### src/rtl/regfile_seq_pkg.sv
// Shared definitions for the register-file operation sequencer:
// default widths and the sequencer state encoding.
`timescale 1ns/1ps
package regfile_seq_pkg;

    localparam int unsigned DefDataW = 8;
    localparam int unsigned DefAddrW = 3;

    typedef enum logic [2:0] {
        StIdle,
        StFetch,
        StLoad,
        StOper,
        StResult,
        StWrite
    } state_e;

endpackage

### src/rtl/regfile_seq_if.sv
// Bundle of the request, register-file, ALU-operand and ALU-result signals of regfile_seq.
// The slave side is the sequencer; the master side is its environment.
`timescale 1ns/1ps
interface regfile_seq_if
    import regfile_seq_pkg::*;
#(
    parameter int unsigned DATA_W = DefDataW,
    parameter int unsigned ADDR_W = DefAddrW
);

    logic              req_valid;
    logic              req_ready;
    logic [ADDR_W-1:0] req_a_add;
    logic [ADDR_W-1:0] req_b_add;
    logic [ADDR_W-1:0] req_d_add;

    logic [ADDR_W-1:0] A_add;
    logic [ADDR_W-1:0] B_add;
    logic [ADDR_W-1:0] D_add;
    logic [DATA_W-1:0] data_in;
    logic              write_enable;
    logic [DATA_W-1:0] data_a;
    logic [DATA_W-1:0] data_b;

    logic              op_valid;
    logic              op_ready;
    logic [DATA_W-1:0] op_a;
    logic [DATA_W-1:0] op_b;

    logic              res_valid;
    logic              res_ready;
    logic [DATA_W-1:0] res_data;

    modport slave (
        input  req_valid, req_a_add, req_b_add, req_d_add,
        output req_ready,
        output A_add, B_add, D_add, data_in, write_enable,
        input  data_a, data_b,
        output op_valid, op_a, op_b,
        input  op_ready,
        input  res_valid, res_data,
        output res_ready
    );

    modport master (
        output req_valid, req_a_add, req_b_add, req_d_add,
        input  req_ready,
        input  A_add, B_add, D_add, data_in, write_enable,
        output data_a, data_b,
        input  op_valid, op_a, op_b,
        output op_ready,
        output res_valid, res_data,
        input  res_ready
    );

endinterface

### src/rtl/regfile_seq.sv
// Sequencer that reads two registers, hands them to an ALU, waits for the result and
// writes it back to the destination register (writes to r0 are suppressed).
`timescale 1ns/1ps
module regfile_seq
    import regfile_seq_pkg::*;
#(
    parameter int unsigned DATA_W = DefDataW,
    parameter int unsigned ADDR_W = DefAddrW
) (
    input  logic          clk,
    input  logic          rst_n,
    regfile_seq_if.slave  bus
);

    state_e              state_q, state_d;
    logic [ADDR_W-1:0]   a_add_q, a_add_d;
    logic [ADDR_W-1:0]   b_add_q, b_add_d;
    logic [ADDR_W-1:0]   d_add_q, d_add_d;
    logic [ADDR_W-1:0]   dest_q, dest_d;
    logic [DATA_W-1:0]   data_in_q, data_in_d;
    logic                we_q, we_d;
    logic [DATA_W-1:0]   op_a_q, op_a_d;
    logic [DATA_W-1:0]   op_b_q, op_b_d;

    always_ff @(posedge clk or negedge rst_n) begin
        if (!rst_n) begin
            state_q   <= StIdle;
            a_add_q   <= '0;
            b_add_q   <= '0;
            d_add_q   <= '0;
            dest_q    <= '0;
            data_in_q <= '0;
            we_q      <= 1'b0;
            op_a_q    <= '0;
            op_b_q    <= '0;
        end else begin
            state_q   <= state_d;
            a_add_q   <= a_add_d;
            b_add_q   <= b_add_d;
            d_add_q   <= d_add_d;
            dest_q    <= dest_d;
            data_in_q <= data_in_d;
            we_q      <= we_d;
            op_a_q    <= op_a_d;
            op_b_q    <= op_b_d;
        end
    end

    always_comb begin
        state_d   = state_q;
        a_add_d   = a_add_q;
        b_add_d   = b_add_q;
        d_add_d   = d_add_q;
        dest_d    = dest_q;
        data_in_d = data_in_q;
        // Write strobe is a single-cycle pulse that only the RESULT->WRITE edge raises.
        we_d      = 1'b0;
        op_a_d    = op_a_q;
        op_b_d    = op_b_q;

        unique case (state_q)
            StIdle: begin
                if (bus.req_valid) begin
                    a_add_d = bus.req_a_add;
                    b_add_d = bus.req_b_add;
                    dest_d  = bus.req_d_add;
                    state_d = StFetch;
                end
            end
            StFetch: begin
                state_d = StLoad;
            end
            StLoad: begin
                op_a_d  = bus.data_a;
                op_b_d  = bus.data_b;
                state_d = StOper;
            end
            StOper: begin
                if (bus.op_ready) begin
                    state_d = StResult;
                end
            end
            StResult: begin
                if (bus.res_valid) begin
                    d_add_d   = dest_q;
                    data_in_d = bus.res_data;
                    we_d      = (dest_q != '0);
                    state_d   = StWrite;
                end
            end
            StWrite: begin
                state_d = StIdle;
            end
            default: begin
                state_d = StIdle;
            end
        endcase
    end

    assign bus.req_ready    = (state_q == StIdle);
    assign bus.op_valid     = (state_q == StOper);
    assign bus.res_ready    = (state_q == StResult);
    assign bus.A_add        = a_add_q;
    assign bus.B_add        = b_add_q;
    assign bus.D_add        = d_add_q;
    assign bus.data_in      = data_in_q;
    assign bus.write_enable = we_q;
    assign bus.op_a         = op_a_q;
    assign bus.op_b         = op_b_q;

endmodule

### src/flat_wrapper.sv
// flat-port wrapper written by rule: the top's interface ports become plain ports
module regfile_seq_flat import regfile_seq_pkg::*;
#(
    parameter int unsigned DATA_W = DefDataW,
    parameter int unsigned ADDR_W = DefAddrW
)
  (clk, rst_n, bus_req_valid, bus_req_a_add, bus_req_b_add, bus_req_d_add, bus_req_ready, bus_A_add, bus_B_add, bus_D_add, bus_data_in, bus_write_enable, bus_data_a, bus_data_b, bus_op_valid, bus_op_a, bus_op_b, bus_op_ready, bus_res_valid, bus_res_data, bus_res_ready);
  regfile_seq_if #(.DATA_W(DATA_W), .ADDR_W(ADDR_W)) bus_i ();
  input  logic clk;
  input  logic rst_n;
  input wire logic [$bits(bus_i.req_valid)-1:0] bus_req_valid;
  input wire logic [$bits(bus_i.req_a_add)-1:0] bus_req_a_add;
  input wire logic [$bits(bus_i.req_b_add)-1:0] bus_req_b_add;
  input wire logic [$bits(bus_i.req_d_add)-1:0] bus_req_d_add;
  output wire logic [$bits(bus_i.req_ready)-1:0] bus_req_ready;
  output wire logic [$bits(bus_i.A_add)-1:0] bus_A_add;
  output wire logic [$bits(bus_i.B_add)-1:0] bus_B_add;
  output wire logic [$bits(bus_i.D_add)-1:0] bus_D_add;
  output wire logic [$bits(bus_i.data_in)-1:0] bus_data_in;
  output wire logic [$bits(bus_i.write_enable)-1:0] bus_write_enable;
  input wire logic [$bits(bus_i.data_a)-1:0] bus_data_a;
  input wire logic [$bits(bus_i.data_b)-1:0] bus_data_b;
  output wire logic [$bits(bus_i.op_valid)-1:0] bus_op_valid;
  output wire logic [$bits(bus_i.op_a)-1:0] bus_op_a;
  output wire logic [$bits(bus_i.op_b)-1:0] bus_op_b;
  input wire logic [$bits(bus_i.op_ready)-1:0] bus_op_ready;
  input wire logic [$bits(bus_i.res_valid)-1:0] bus_res_valid;
  input wire logic [$bits(bus_i.res_data)-1:0] bus_res_data;
  output wire logic [$bits(bus_i.res_ready)-1:0] bus_res_ready;
  assign bus_i.req_valid = bus_req_valid;
  assign bus_i.req_a_add = bus_req_a_add;
  assign bus_i.req_b_add = bus_req_b_add;
  assign bus_i.req_d_add = bus_req_d_add;
  assign bus_req_ready = bus_i.req_ready;
  assign bus_A_add = bus_i.A_add;
  assign bus_B_add = bus_i.B_add;
  assign bus_D_add = bus_i.D_add;
  assign bus_data_in = bus_i.data_in;
  assign bus_write_enable = bus_i.write_enable;
  assign bus_i.data_a = bus_data_a;
  assign bus_i.data_b = bus_data_b;
  assign bus_op_valid = bus_i.op_valid;
  assign bus_op_a = bus_i.op_a;
  assign bus_op_b = bus_i.op_b;
  assign bus_i.op_ready = bus_op_ready;
  assign bus_i.res_valid = bus_res_valid;
  assign bus_i.res_data = bus_res_data;
  assign bus_res_ready = bus_i.res_ready;
  regfile_seq #(.DATA_W(DATA_W), .ADDR_W(ADDR_W)) u_core (.clk(clk), .rst_n(rst_n), .bus(bus_i));
endmodule
### config.mk
export PLATFORM = asap7
export DESIGN_NAME = regfile_seq_flat
export DESIGN_NICKNAME = d
export VERILOG_FILES = /design/src/rtl/regfile_seq_pkg.sv /design/src/rtl/regfile_seq_if.sv /design/src/rtl/regfile_seq.sv /design/src/flat_wrapper.sv
export SDC_FILE = /design/constraint.sdc
export NUM_CORES = 1
export LEC_CHECK = 0
export BUFFER_PORTS_ARGS = -buffer_cell BUFx2_ASAP7_75t_R
export CORE_UTILIZATION = 46
export CORNER = BC
export CTS_CLUSTER_DIAMETER = 30
export DETAILED_ROUTE_END_ITERATION = 16
export GPL_TIMING_DRIVEN = 1
export PLACE_DENSITY = 0.77
export RECOVER_POWER = 100
export SLEW_MARGIN = 10
export SYNTH_ARGS = -nofsm -noshare
export SYNTH_HDL_FRONTEND = slang
export SYNTH_SLANG_ARGS = --single-unit
### constraint.sdc
# times in ps, capacitances in fF
create_clock -name clk -period 160 [get_ports clk]
set_input_delay 24 -clock clk [delete_from_list [all_inputs] [get_ports clk]]
set_output_delay 24 -clock clk [all_outputs]
set_load 0.5 [all_outputs]
# After elaboration in Yosys (flattened, before gate mapping)
# Cells that the tools add are included.
# W data, S select, Z words.
[op_classes]
n_addsub = 0
multipliers = 0
div = 0
magnitude_cmp = 0
eq_ne = 7
shift = 0
n_mux = 6
n_bitwise = 0
reduce_logical = 5
[op_table]
columns = ["op", "count"]
rows = [
  ["$pmux W3 S5", 1],
  ["$mux W3", 3],
  ["$eq A3 B2 Y1 const B", 2],
  ["$ne A2 B2 Y1 const B", 2],
  ["$reduce_and A2 Y1", 2],
  ["$eq A3 B1 Y1 const B", 1],
  ["$eq A3 B3 Y1 const B", 1],
  ["$logic_not A3 Y1", 1],
  ["$reduce_and A3 Y1", 1],
  ["$reduce_bool A3 Y1", 1],
  ["$mux W1", 2],
  ["$ne A2 B1 Y1 const B", 1],
]
[word_totals]
regBits = 40
latch_bits = 0
ram_bits = 0
romBits = 0
out_inout_bits = 37
elab_cells = 27
n_memories = 0

# Logic depth before layout (Yosys ltp)
# Gate-level depths: netlist (run 1).
[depth]
word_depth = 3
ltp_mapped = 5

# Worst setup path after synthesis (run 1)
# No wires, ideal clock.
[synth_path]
path_type = "register to register"
from = "reg u_core.state_q[1]"
to = "reg u_core.op_a_q[0], in the netlist u_core.bus.op_a[0]"
setup_time_ps = 14.7
arrival_time_ps = 140.5
required_time_ps = 145.3
path_slack_ps = 4.8
path_stages_with_launch = 5
n_path_buf = 1
cell_sequence = "DFFASRHQNx1 INVx1 BUFx3 AND4x2 AO21x1"
[synth_via]
elab_chain_len = 1
[synth_rtl]
columns = ["element", "line", "text"]
rows = [
  ["start: declaration", "regfile_seq.sv:15", "state_e state_q, state_d;"],
  ["start signal: assignment", "regfile_seq.sv:27", "state_q <= StIdle;"],
  ["start signal: assignment", "regfile_seq.sv:37", "state_q <= state_d;"],
  ["$eq A3 B2 Y1", "regfile_seq.sv:61", "unique case (state_q)"],
  ["end signal: assignment", "regfile_seq.sv:44", "op_a_q <= op_a_d;"],
  ["end: declaration", "regfile_seq.sv:22", "logic [DATA_W-1:0] op_a_q, op_a_d;"],
]
# No other way between the ends.
# A chain may end at the register's enable or synchronous reset.

# Worst setup path in the final report (run 1)
[layout_path]
from = "reg u_core.state_q[2]"
to = "out bus_op_valid"
[layout_via]
elab_chain_len = 1
[layout_rtl]
columns = ["element", "line", "text"]
rows = [
  ["$eq A3 B2 Y1", "regfile_seq.sv:101", "assign bus.op_valid = (state_q == StOper);"],
  ["end: declaration", "flat_wrapper.sv:23", "output wire logic [$bits(bus_i.op_valid)-1:0] bus_op_valid;"],
]
# No other way between the ends.

==> run summary, run 1 <==
The flow ran to the end, but the final reports show violations. The checks that failed: setup timing. The placed instances occupy a cell area of 35.3 sq um. In this run switching power makes up 33.1% of total power. The die width was 9.64 um; the fraction of power consumed by sequential logic was 35.5%.

The congestion estimate from routability-driven global placement came to 0.538. The clock transition at the registers of the reported paths was 26 ps. In this run the power density over the cells is 53000 nW/um^2. The share of the clock period used by the worst path after layout works out to 112%.

In this run the deepest clock path goes through 2 buffers. The worst path arrival time is 156 ps. Across every metal layer, demand over resource in global routing totals 7.64%.

The critical path launch point type is a flip-flop. Sequential cells were found to cover 56.4% of the synthesized design area. The startpoint identified for the worst register-to-register timing path is u_core.state_q[0].

The wire-length estimate of the detail-placed layout is 410 um. The setup path with the least slack is of type flip-flop to primary output. The logs give -19.8 ps for the least setup slack across all paths after layout and 0 for the total congestion overflow.

The post-synthesis sequential element count is 40. The global-route track usage on M4 was 3.40%; the number of remaining DRC errors was 0. The signal on the critical path passes through BUFx3 -> AND3x1 -> BUFx3. The worst hold slack was 2.65 ps.

Sorting the synthesized cells by how often they occur yields 40 x DFFASRHQNx1, 38 x INVx1, 31 x AO21x1, 16 x AND4x2, 12 x AND4x1. Pin placement for this block handled 75 I/O pins. TritonCTS built the clock tree. The synthesis-to-layout area growth was 44.3%.

In the synthesized netlist, the number of instances is 181. The slowest stage of the critical path is the DFFASRHQNx1 cell. Of the cells placed in the final design, the portion with a size suffix greater than 1 is 43.6%. The count of nets left with antenna violations once routing finished came out at 0. The analysis attributes to net switching a power of 0.000680 W. The run gives 882 um as the global-route wire length before repair.

Number of failing setup endpoints in the final timing report: 10. The run gives 28 as the row count. Setup repair after global routing could not meet its margin everywhere. The routed design could run at a clock period as short as 180 ps.

For the maximum number of pins on one net before global-route repair, the log shows 41. The type of destination of the critical path was a primary output. The top fanout value on the critical path is 14. The detailed router finished its first iteration with 25 violations. After synthesis, the cell types taking the most area are DFFASRHQNx1 56%, AO21x1 10%, AND4x2 6.9%.

The top cell type by total area after synthesis was DFFASRHQNx1. The tools report the utilization of the core after routing as 67.4%. The logs give 382 for the non-filler instance count after layout and 46.7% for the initial core utilization.

The area share of the largest cell type after synthesis is 56.4%, and the count of H-tree levels built during CTS is 2. Using the TritonRoute via totals, the vias-per-cell ratio works out to 5.70. Number of buffers created by CTS: 5. The first TritonRoute pass finished after 2 iterations.

Number of distinct standard cells referenced by the synthesized netlist: 21. The slew of the pin with the lowest slew margin is 133 ps. The core region is 57.6 sq um. The routed design has 569 um of wire. Across all layers, the routed design uses 2179 vias. The tools report the critical path data required time as 136 ps.

In this run the static leakage power is 18.4 nW. The internal power of the cells totals 0.00137 W. The cell type with the highest occurrence count on the critical path is BUFx3.

The final-report max-slew violation count was 0. The routing layer with the top usage in global route was M2. Die area: 93.0 sq um. The floorplan step set the die height to 9.64 um. Type of the most critical hold path: input port to asynchronous set/reset pin. Among all flip-flop cells after synthesis, the most frequent one is DFFASRHQNx1.

The clock network burns 13.5% of the power. Among all cell types in the netlist, the one instantiated most often is DFFASRHQNx1. The number of max-cap violations was 0; the M2 track demand over resource was 15.4%. Among cell families on the critical path, the largest total delay comes from flip-flops. After detailed routing, the average wire length per cell comes to 1.49 um.

Summing every instance area after synthesis gives 26.9 sq um. The logs give 0 for the final antenna diode count and 11.6 mV for the peak ir drop on the vdd network. In this run the tightest slew margin relative to its limit is 58.5%. The post-layout net count is 363. For this run, the slowest stage of the critical path takes 55 ps.

Global routing consumed, on the M3 layer, 14.9% of the routing resources. On the final layout, the worst clock skew is 2.49 ps. For the number of global-route vias before repair, the log shows 2158. The finished cells cover 38.8 sq um. The clock root buffer is BUFx2. The endpoint identified for the worst register-to-register timing path is u_core.bus.op_b[6]. The number of placed instances, taps included, is 348.

Number of cells on the worst reg-to-reg path: 5. The number of hold violations in the final report is 0, and the fraction of synthesis flops using an asynchronous set or reset pin is 100%. The tools report the worst slack at placement as 13.0 ps. The buffers plus inverters on the worst setup path is 2. The run gives 38 ps as the clock insertion delay at the later pin of the skew report. After filler insertion, the fill cell instance count of the layout stands at 332. The share of total power dissipated in combinational logic is 51.0%. After synthesis, the mean cell area works out to 0.148 sq um.

Number of buffers added on ports: 74. The run gives 40 as the CTS sink count. For this run, the top clock speed supported by timing is 5560 MHz. The setup check on the worst reg-to-reg path leaves a slack of -2 ps. For the number of warnings reported in the yosys synthesis log, the log shows 1.
==> timing repair <==
action / 4_1_cts / 5_1_grt
setup buffers: 5 / 11
hold buffers: 10 / 0
hold endpoints to repair: 10 / 0
resized for setup: 3 / 7
setup endpoints to repair: 3 / 3
pin swaps: 0 / 12
==> how the worst max path moves through the flow <==
stage	start	endpoint	slack [ps]	cells past startpoint
after CTS	u_core.state_q[0]	bus_op_valid	-22	4
after floorplan	u_core.state_q[1]	u_core.bus.op_a[0]	5	4
after global placement	u_core.state_q[1]	bus_res_ready	15	3
after detailed placement	u_core.state_q[1]	bus_res_ready	13	3
final	u_core.state_q[2]	bus_op_valid	-20	3
after global routing	u_core.state_q[2]	bus_op_valid	-26	3
==> registers in the layout, summed over array words and instances (netlist names) <==
signal,flops
u_core.bus.op_a,8
u_core.dest_q,3
u_core.bus.B_add,3
u_core.bus.write_enable,1
u_core.bus.D_add,3
u_core.bus.A_add,3
u_core.state_q,3
u_core.bus.op_b,8
u_core.bus.data_in,8
==> cells in the final DEF, fill, tap and decap left out, drive strengths merged <==
master and count:
AO32 1, AOI21 4, AND2 4, OA211 1
AND4 28, AND3 4, INV 39, TIEHI 40
AO21 32, NOR2 10, AO221 1, DFFASRHQN 40
BUF 118, OR3 2, NAND2 2
==> worst register-to-register path: stages (launching register included) <==
cell,delay (ps)
DFFASRHQNx1,54
INVx1,13
BUFx3,15
BUFx3,12
OR3x2,41
AO21x1,24
==> through the flow <==
stage          power, W  TNS (ps)
2_1_floorplan   0.00137         0
3_3_place_gp    0.00163         0
3_5_place_dp    0.00164         0
4_1_cts         0.00196     -61.8
5_1_grt         0.00213      -144
6_report        0.00205     -60.2
==> area by class of cell <==
type                       count  area [sq um]  share of cell area, %
multi-input combinational     89          8.81                   22.7
inverter                      39          1.72                   4.44
tie                           40          1.75                   4.51
clock buffer                   8          1.01                   2.59
timing repair buffer         110          8.70                   22.4
sequential                    40          15.2                   39.1
tap                           56          1.63                   4.21
==> metal layers <==
metal / part of all wire, % / vias up / wire, um
M7: 0 / - / 0
M6: 0 / 0 / 0
M5: 6.9 / 0 / 39
M4: 12 / 50 / 67
M3: 47 / 135 / 268
M2: 34 / 1150 / 193
M1: - / 844 / -
==> power by group through the flow <==
stage / Combinational (W) / Sequential, W / Clock, W
floorplan: 0.000638 / 0.000733 / 0
global placement: 0.000882 / 0.000743 / 0
detailed placement: 0.000891 / 0.000746 / 0
CTS: 0.000949 / 0.000731 / 0.000278
global route: 0.00110 / 0.000739 / 0.000290
finish: 0.00105 / 0.000729 / 0.000278
==> logic make-up (layout without fill, tap and decap cells) <==
| logic type | count (synthesis) | count (layout) | synth area share, % |
|---|---|---|---|
| buf+inv | 51 | 157 | 11.1 |
| simple gates | 50 | 50 | 18.7 |
| flops | 40 | 40 | 56.4 |
| compound gates | 39 | 39 | 13.6 |
| other cells | 1 | 40 | 0.163 |
Note: power is estimated with default switching activity, not from simulation.
==> run 2, diff against run 1 <==
--- a/config.mk
+++ b/config.mk
@@ -5,7 +5,7 @@
 export SDC_FILE = /design/constraint.sdc
 export NUM_CORES = 1
 export LEC_CHECK = 0
-export BUFFER_PORTS_ARGS = -buffer_cell BUFx2_ASAP7_75t_R
+export BUFFER_PORTS_ARGS = -buffer_cell BUFx4_ASAP7_75t_R
 export CORE_UTILIZATION = 46
 export CORNER = BC
 export CTS_CLUSTER_DIAMETER = 30
==> run summary, run 2 (synthesized netlist as in run 1, its figures left out) <==
Entering global routing, the biggest net connects 41 pins. The logs give 0 for the number of max-cap violations and 0 for the final-report max-slew violation count. The run gives 37 ps as the clock insertion delay at the later pin of the skew report.

The wire length after detailed routing is 578 um. The number of failing setup endpoints in the final timing report is 18, and the total leakage power is 19.8 nW. Dividing the detail-routed via count by the number of cells gives 5.66. The startpoint identified for the worst hold timing path is bus_req_a_add[1]. The tools report the number of iterations in the first detailed-routing pass as 4.

The register-to-register path setup slack came out at -7 ps. Initial core utilization: 46.7%. The worst hold path terminates at u_core.bus.A_add[1]. Setup repair after global routing could not meet its margin everywhere. The tools report the placed wire-length estimate after detailed placement as 410 um. TritonCTS built the clock tree. Final design area excluding fillers: 39.9 sq um. The final antenna diode count is 0, and the height of the die is 9.64 um. The filler cells instantiated in the layout total 323. The synthesis-to-layout area growth is 48.5%. Cell with the largest stage delay on the worst path: DFFASRHQNx1.

The run gives 2110 as the total number of vias. The congestion estimate from routability-driven global placement came to 0.525. The worst setup path is captured at a primary output.

The number of hold violations in the final report was 0. Leaving out fill and tap cells, the most frequent cell in the layout is BUFx4. In this run the worst hold path is classified as input port to flip-flop. The most critical setup path has its startpoint at u_core.state_q[0]. In the finished design, the share of the clock period the worst path needs comes to 107%. The floorplan step defined a die boundary enclosing 93.0 sq um. The detailed router's first-iteration violation count was 52; the critical path data required time was 136 ps. The gate family responsible for the most delay along the worst path is flip-flops. The worst setup path is of the flip-flop to primary output kind. CTS saw 40 sinks. The worst max-slew margin expressed relative to the limit was 60.2%; the final setup skew was 2.76 ps.

The worst hold path passes through 2 cells. The global-route wire length before repair was 876 um; the post-layout net count was 355. The number of buffers created by CTS is 5, and the die width is 9.64 um.

The peak ir drop on the vdd network is 11.8 mV, and the clock transition at the registers of the reported paths is 24 ps. The run gives 0.00205 W as the overall power after layout. Along the worst path, the maximum fanout reaches 5. Setup TNS: -95.6 ps. Worst slack at placement: 9.33 ps. The maximum count of clock buffers along a single path is 2.

The buffers plus inverters on the worst setup path is 2. Port buffering added 74 buffers. STA classifies the critical path startpoint as a flip-flop. The global-route usage over all layers is 7.68%.

Leaving out fill and tap cells, the most frequent cells in the layout are 71 x BUFx4, 40 x DFFASRHQNx1, 40 x TIEHIx1, 36 x INVx1, 31 x AO21x1. The number of remaining DRC errors was 0; the wire length per cell was 1.55 um. In this run the critical register-to-register path is captured at u_core.bus.data_in[1]. The tools report the launching point of the worst reg2reg path as u_core.state_q[0].

Summing all multi-input logic gate instances after layout gives 8.91 sq um. After floorplanning, the core was divided into 28 placement rows. Clock root buffer: BUFx2. The final reports fail on setup timing. The run finished, with violations left.

The H-tree generated during clock tree synthesis spans 2 levels. Register cell area after layout: 15.2 sq um. The largest single stage delay on the critical path is 61 ps.

Cells with a size suffix above 1 make up 42.6% of the layout. The run gives 37.5 sq um as the area after detailed placement. Dividing total power by cell area gives a power density of 51500 nW/um^2. The number of global-route vias before repair came out at 1993.

In this run the remaining antenna-violating nets after routing total 0. Counting cells, the worst reg-to-reg path comes to 5. 75 I/O pins were placed. The critical path goes through BUFx6f -> AND3x1 -> BUFx4f.

The core region is 57.6 sq um. Timing would allow up to 5820 MHz. The slew of the pin with the lowest slew margin was 127 ps; the total congestion overflow was 0. The run gives -11.8 ps as the least setup slack across all paths after layout. For the finished layout, the period the worst path requires is 172 ps. For the worst setup path, the data arrival time is 148 ps.
[run 2: changes by cell type in the layout (fill, tap and decap cells not counted), sizes merged]
cell / previous run / this run
OR3: 2 / 3
BUF: 118 / 108
[run 2: area by class of cell]
type                    count  share of cell area (%)
flip-flops and latches     40                    38.0
inverters                  39                    4.39
well taps                  56                    4.09
tie cells                  40                    4.39
repair buffers            101                    25.1
clock buffers               7                    1.68
multi-input cells          90                    22.3
[run 2: where the power goes]
group / internal (W) / switching, W
Clock: 0.0000924 / 0.000115
Combinational: 0.000668 / 0.000444
Sequential: 0.000628 / 0.000107
Total: 0.00139 / 0.000666
[run 2: stage by stage]
stage                     util [%]  instances  hold slack, ps
final                         69.3        373            4.09
after global routing          69.3        373           0.296
after CTS                     68.4        365           0.215
after detailed placement      65.1        347            38.9
after global placement        65.1        347            38.6
after floorplan                  -        220            7.10
[run 2: worst max path at each step]
stage / endpoint / slack (ps) / depth (start not counted)
after floorplan: u_core.bus.op_a[0] / 5 / 4
after global routing: bus_req_ready / -18 / 3
after detailed placement: u_core.bus.data_in[1] / 9 / 3
after global placement: u_core.bus.D_add[0] / 11 / 3
final: bus_req_ready / -12 / 3
after CTS: bus_req_ready / -13 / 3
[run 2: repair_timing]
action,in CTS,in global routing
hold buffers,4,5
pin swaps,2,2
setup endpoints to repair,3,18
setup buffers,7,3
cloned,0,1
gates resized for setup,10,5
hold endpoints to repair,43,5
[run 2: metal layers]
metal  vias to the layer above  global-route usage [%]  wire length, um
M3                         135                    14.1              276
M1                         829                       -                -
M7                           -                       0                0
M5                           0                    4.12               38
M4                          42                    3.67               69
M2                        1104                    16.2              193
M6                           0                       0                0
==> run 3, diff against run 2 <==
--- a/config.mk
+++ b/config.mk
@@ -11,7 +11,7 @@
 export CTS_CLUSTER_DIAMETER = 30
 export DETAILED_ROUTE_END_ITERATION = 16
 export GPL_TIMING_DRIVEN = 1
-export PLACE_DENSITY = 0.77
+export PLACE_DENSITY = 0.78
 export RECOVER_POWER = 100
 export SLEW_MARGIN = 10
 export SYNTH_ARGS = -nofsm -noshare
==> run summary, run 3 (synthesized netlist as in run 1, its figures left out) <==
The flow ran to the end, but the final reports show violations. The number of global-route vias before repair is 2107, and the number of buffers added on ports is 74. The global-route usage over all layers was 8.28%. The tools report the routed length on M4 as 57 um.

STA puts the critical path data required time at 136 ps. The final route contains 2172 vias. The signal on the critical path passes through BUFx6f -> AND3x1 -> BUFx4f. After floorplanning, the core was sized to cover 57.6 sq um.

The detail route stage leaves a number of antenna-violating nets equal to 0. Setup repair after global routing could not meet its margin everywhere. The number of hold violations in the final report was 0; the final-report max-slew violation count was 0. For this run, design rule violations remaining after detail routing come to 0. The tools report the number of iterations in the first detailed-routing pass as 4.

Cell with the largest stage delay on the worst path: DFFASRHQNx1. The share of cells above drive strength 1 works out to 42.6%. The share of the clock period used by the worst path after layout was 107%; the least setup slack across all paths after layout was -11.3 ps. TritonCTS built the clock tree. Pin placement for this block handled 75 I/O pins.

The clock root buffer is BUFx2. Across the VDD grid, the largest voltage drop is 11.9 mV. The routed design uses 280 um of M3 wire.

In this run switching power makes up 32.5% of total power. The worst path needs 171 ps of the cycle, external delays included. The run gives 0.532 as the routability-driven placement congestion ratio. The detailed router put a total of 192 um of wire on M2. The die covers 93.0 sq um. The clock tree synthesis step divided the H-tree into 2 levels. In this design, the stage delay of the slowest critical-path cell is 58 ps. The tool flagged a number of max-cap violations equal to 0. Number of buffers created by CTS: 5. The path class of the tightest hold or removal check is input port to flip-flop. The critical path in this run is classified as flip-flop to primary output.

The die is 9.64 um tall. The most common cell after layout, fill and taps aside was BUFx4. Broken down by cell family, the worst path's largest delay share belongs to flip-flops. The logs give 2 for the maximum count of clock buffers along a single path and 426 um for the placed wire-length estimate after detailed placement. Worst slack at placement: 9.45 ps. In this run, the number of DRC markers left after iteration 0 of detailed routing was 36. The logs give 0.000667 W for the total net switching power and 934 um for the global-route wire length before repair. The share of power burned in combinational logic is 54.5%, and the utilization of the core after routing is 69.6%. The number of buffers and inverters on the critical path is 2. For this run, the post-layout net count is 356. The tools report the CTS sink count as 40.

In this run, the clock network consumes 9.9% of the power. In this run the power density over the cells is 51300 nW/um^2. The number of failing setup endpoints in the final timing report is 16.

The run gives 39 ps as the clock insertion delay at the later pin of the skew report. The worst pin sits at a relative slew slack of 60.2%. In the routed layout, each cell is associated on average with a via count of 5.79. The clock transition at the registers of the reported paths was 25 ps.

The internal portion of the total power is 0.00139 W. The filler cells instantiated in the layout total 325. Dividing the detail-routed wire length by the instance count gives 1.53 um. The area growth from synthesis to layout is 49.1%. The final reports fail on setup timing. The run gives 28 as the row count.

0 antenna diodes ended up in the layout. The top fanout value on the critical path works out to 4. The top cell types in the final layout, fill and taps aside, are 70 x BUFx4, 40 x DFFASRHQNx1, 40 x TIEHIx1, 37 x INVx1, 31 x AO21x1. The final setup skew was 3.18 ps; the slew of the pin with the lowest slew margin was 127 ps. Highest routing layer actually used: M5. The initial utilization of the core area, before any placement, comes to 46.7%.

For this design the static power due to leakage is 20.1 nW. Registers are responsible for 35.6% of the overall power. Global routing finished with a remaining overflow of 0. STA classifies the critical path startpoint as a flip-flop. The maximum clock frequency came out at 5840 MHz.

Measured along the x axis, the die boundary spans 9.64 um. The maximum number of pins on one net before global-route repair is 41. The tools report the type of destination of the critical path as a primary output. The wire length after detailed routing is 574 um, and the worst path arrival time is 147 ps. The design draws 0.00205 W.
==> run 3: cell count changes in the layout (fill, tap and decap cells not counted) <==
| cell | previous run | this run |
|---|---|---|
| BUFx4 | 71 | 70 |
| BUFx8 | 0 | 1 |
| BUFx3 | 12 | 13 |
| BUFx12 | 1 | 0 |
| INVx2 | 3 | 2 |
| BUFx4f | 1 | 4 |
| OR3x2 | 2 | 1 |
| INVx1 | 36 | 37 |
==> run 3: through the flow <==
| stage | cells | TNS [ps] | hold slack, ps | cell area [sq um] |
|---|---|---|---|---|
| floorplan | 220 | 0 | 7.10 | 28.6 |
| global placement | 350 | 0 | 38.8 | 37.7 |
| detailed placement | 350 | 0 | 39.4 | 37.7 |
| CTS | 372 | -166 | 0.0612 | 39.9 |
| global route | 375 | -209 | 0.0835 | 40.1 |
| finish | 375 | -130 | 2.10 | 40.1 |
==> run 3: final timing paths <==
kind / cells after the start / slack [ps] / startpoint / endpoint
worst max-delay path: 3 / -11 / u_core.state_q[0] / bus_req_ready
worst min-delay path: 2 / 2 / bus_req_a_add[1] / u_core.bus.A_add[1]
worst max register to register: 6 / -9 / u_core.state_q[0] / u_core.bus.data_in[5]
worst min register to register: 1 / 40 / u_core.bus.D_add[1] / u_core.bus.D_add[1]
max in group asynchronous: 2 / 115 / rst_n / u_core.dest_q[2]
min in group asynchronous: 2 / 16 / rst_n / u_core.bus.op_a[4]
==> run 3: per-layer routing <==
layer / vias to the layer above / global-route usage [%]
M4: 50 / 3.17
M3: 140 / 16.1
M1: 830 / -
M5: 0 / 5.06
M2: 1152 / 16.6
M7: - / 0
M6: 0 / 0
==> run 3: power by group through the flow <==
stage	sequential [W]	clock (W)	combinational (W)
after CTS	0.000733	0.000206	0.00112
after global placement	0.000745	0	0.00102
after detailed placement	0.000748	0	0.00103
after floorplan	0.000733	0	0.000638
after global routing	0.000743	0.000218	0.00117
final	0.000731	0.000204	0.00112
==> run 3: final cells by class <==
class | instances | area [sq um] | area share [%]
clock buffers | 8 | 0.685 | 1.71
multi-input cells | 89 | 8.81 | 22.0
inverters | 39 | 1.74 | 4.33
flip-flops and latches | 40 | 15.2 | 37.9
well taps | 56 | 1.63 | 4.08
tie cells | 40 | 1.75 | 4.37
repair buffers | 103 | 10.3 | 25.7
==> run 3: timing repair <==
action | CTS | global route
hold buffers | 6 | 3
pin swaps | 3 | 2
endpoints found under the setup margin | 3 | 16
setup buffers | 8 | 1
resized for setup | 12 | 1
hold endpoints to repair | 45 | 3
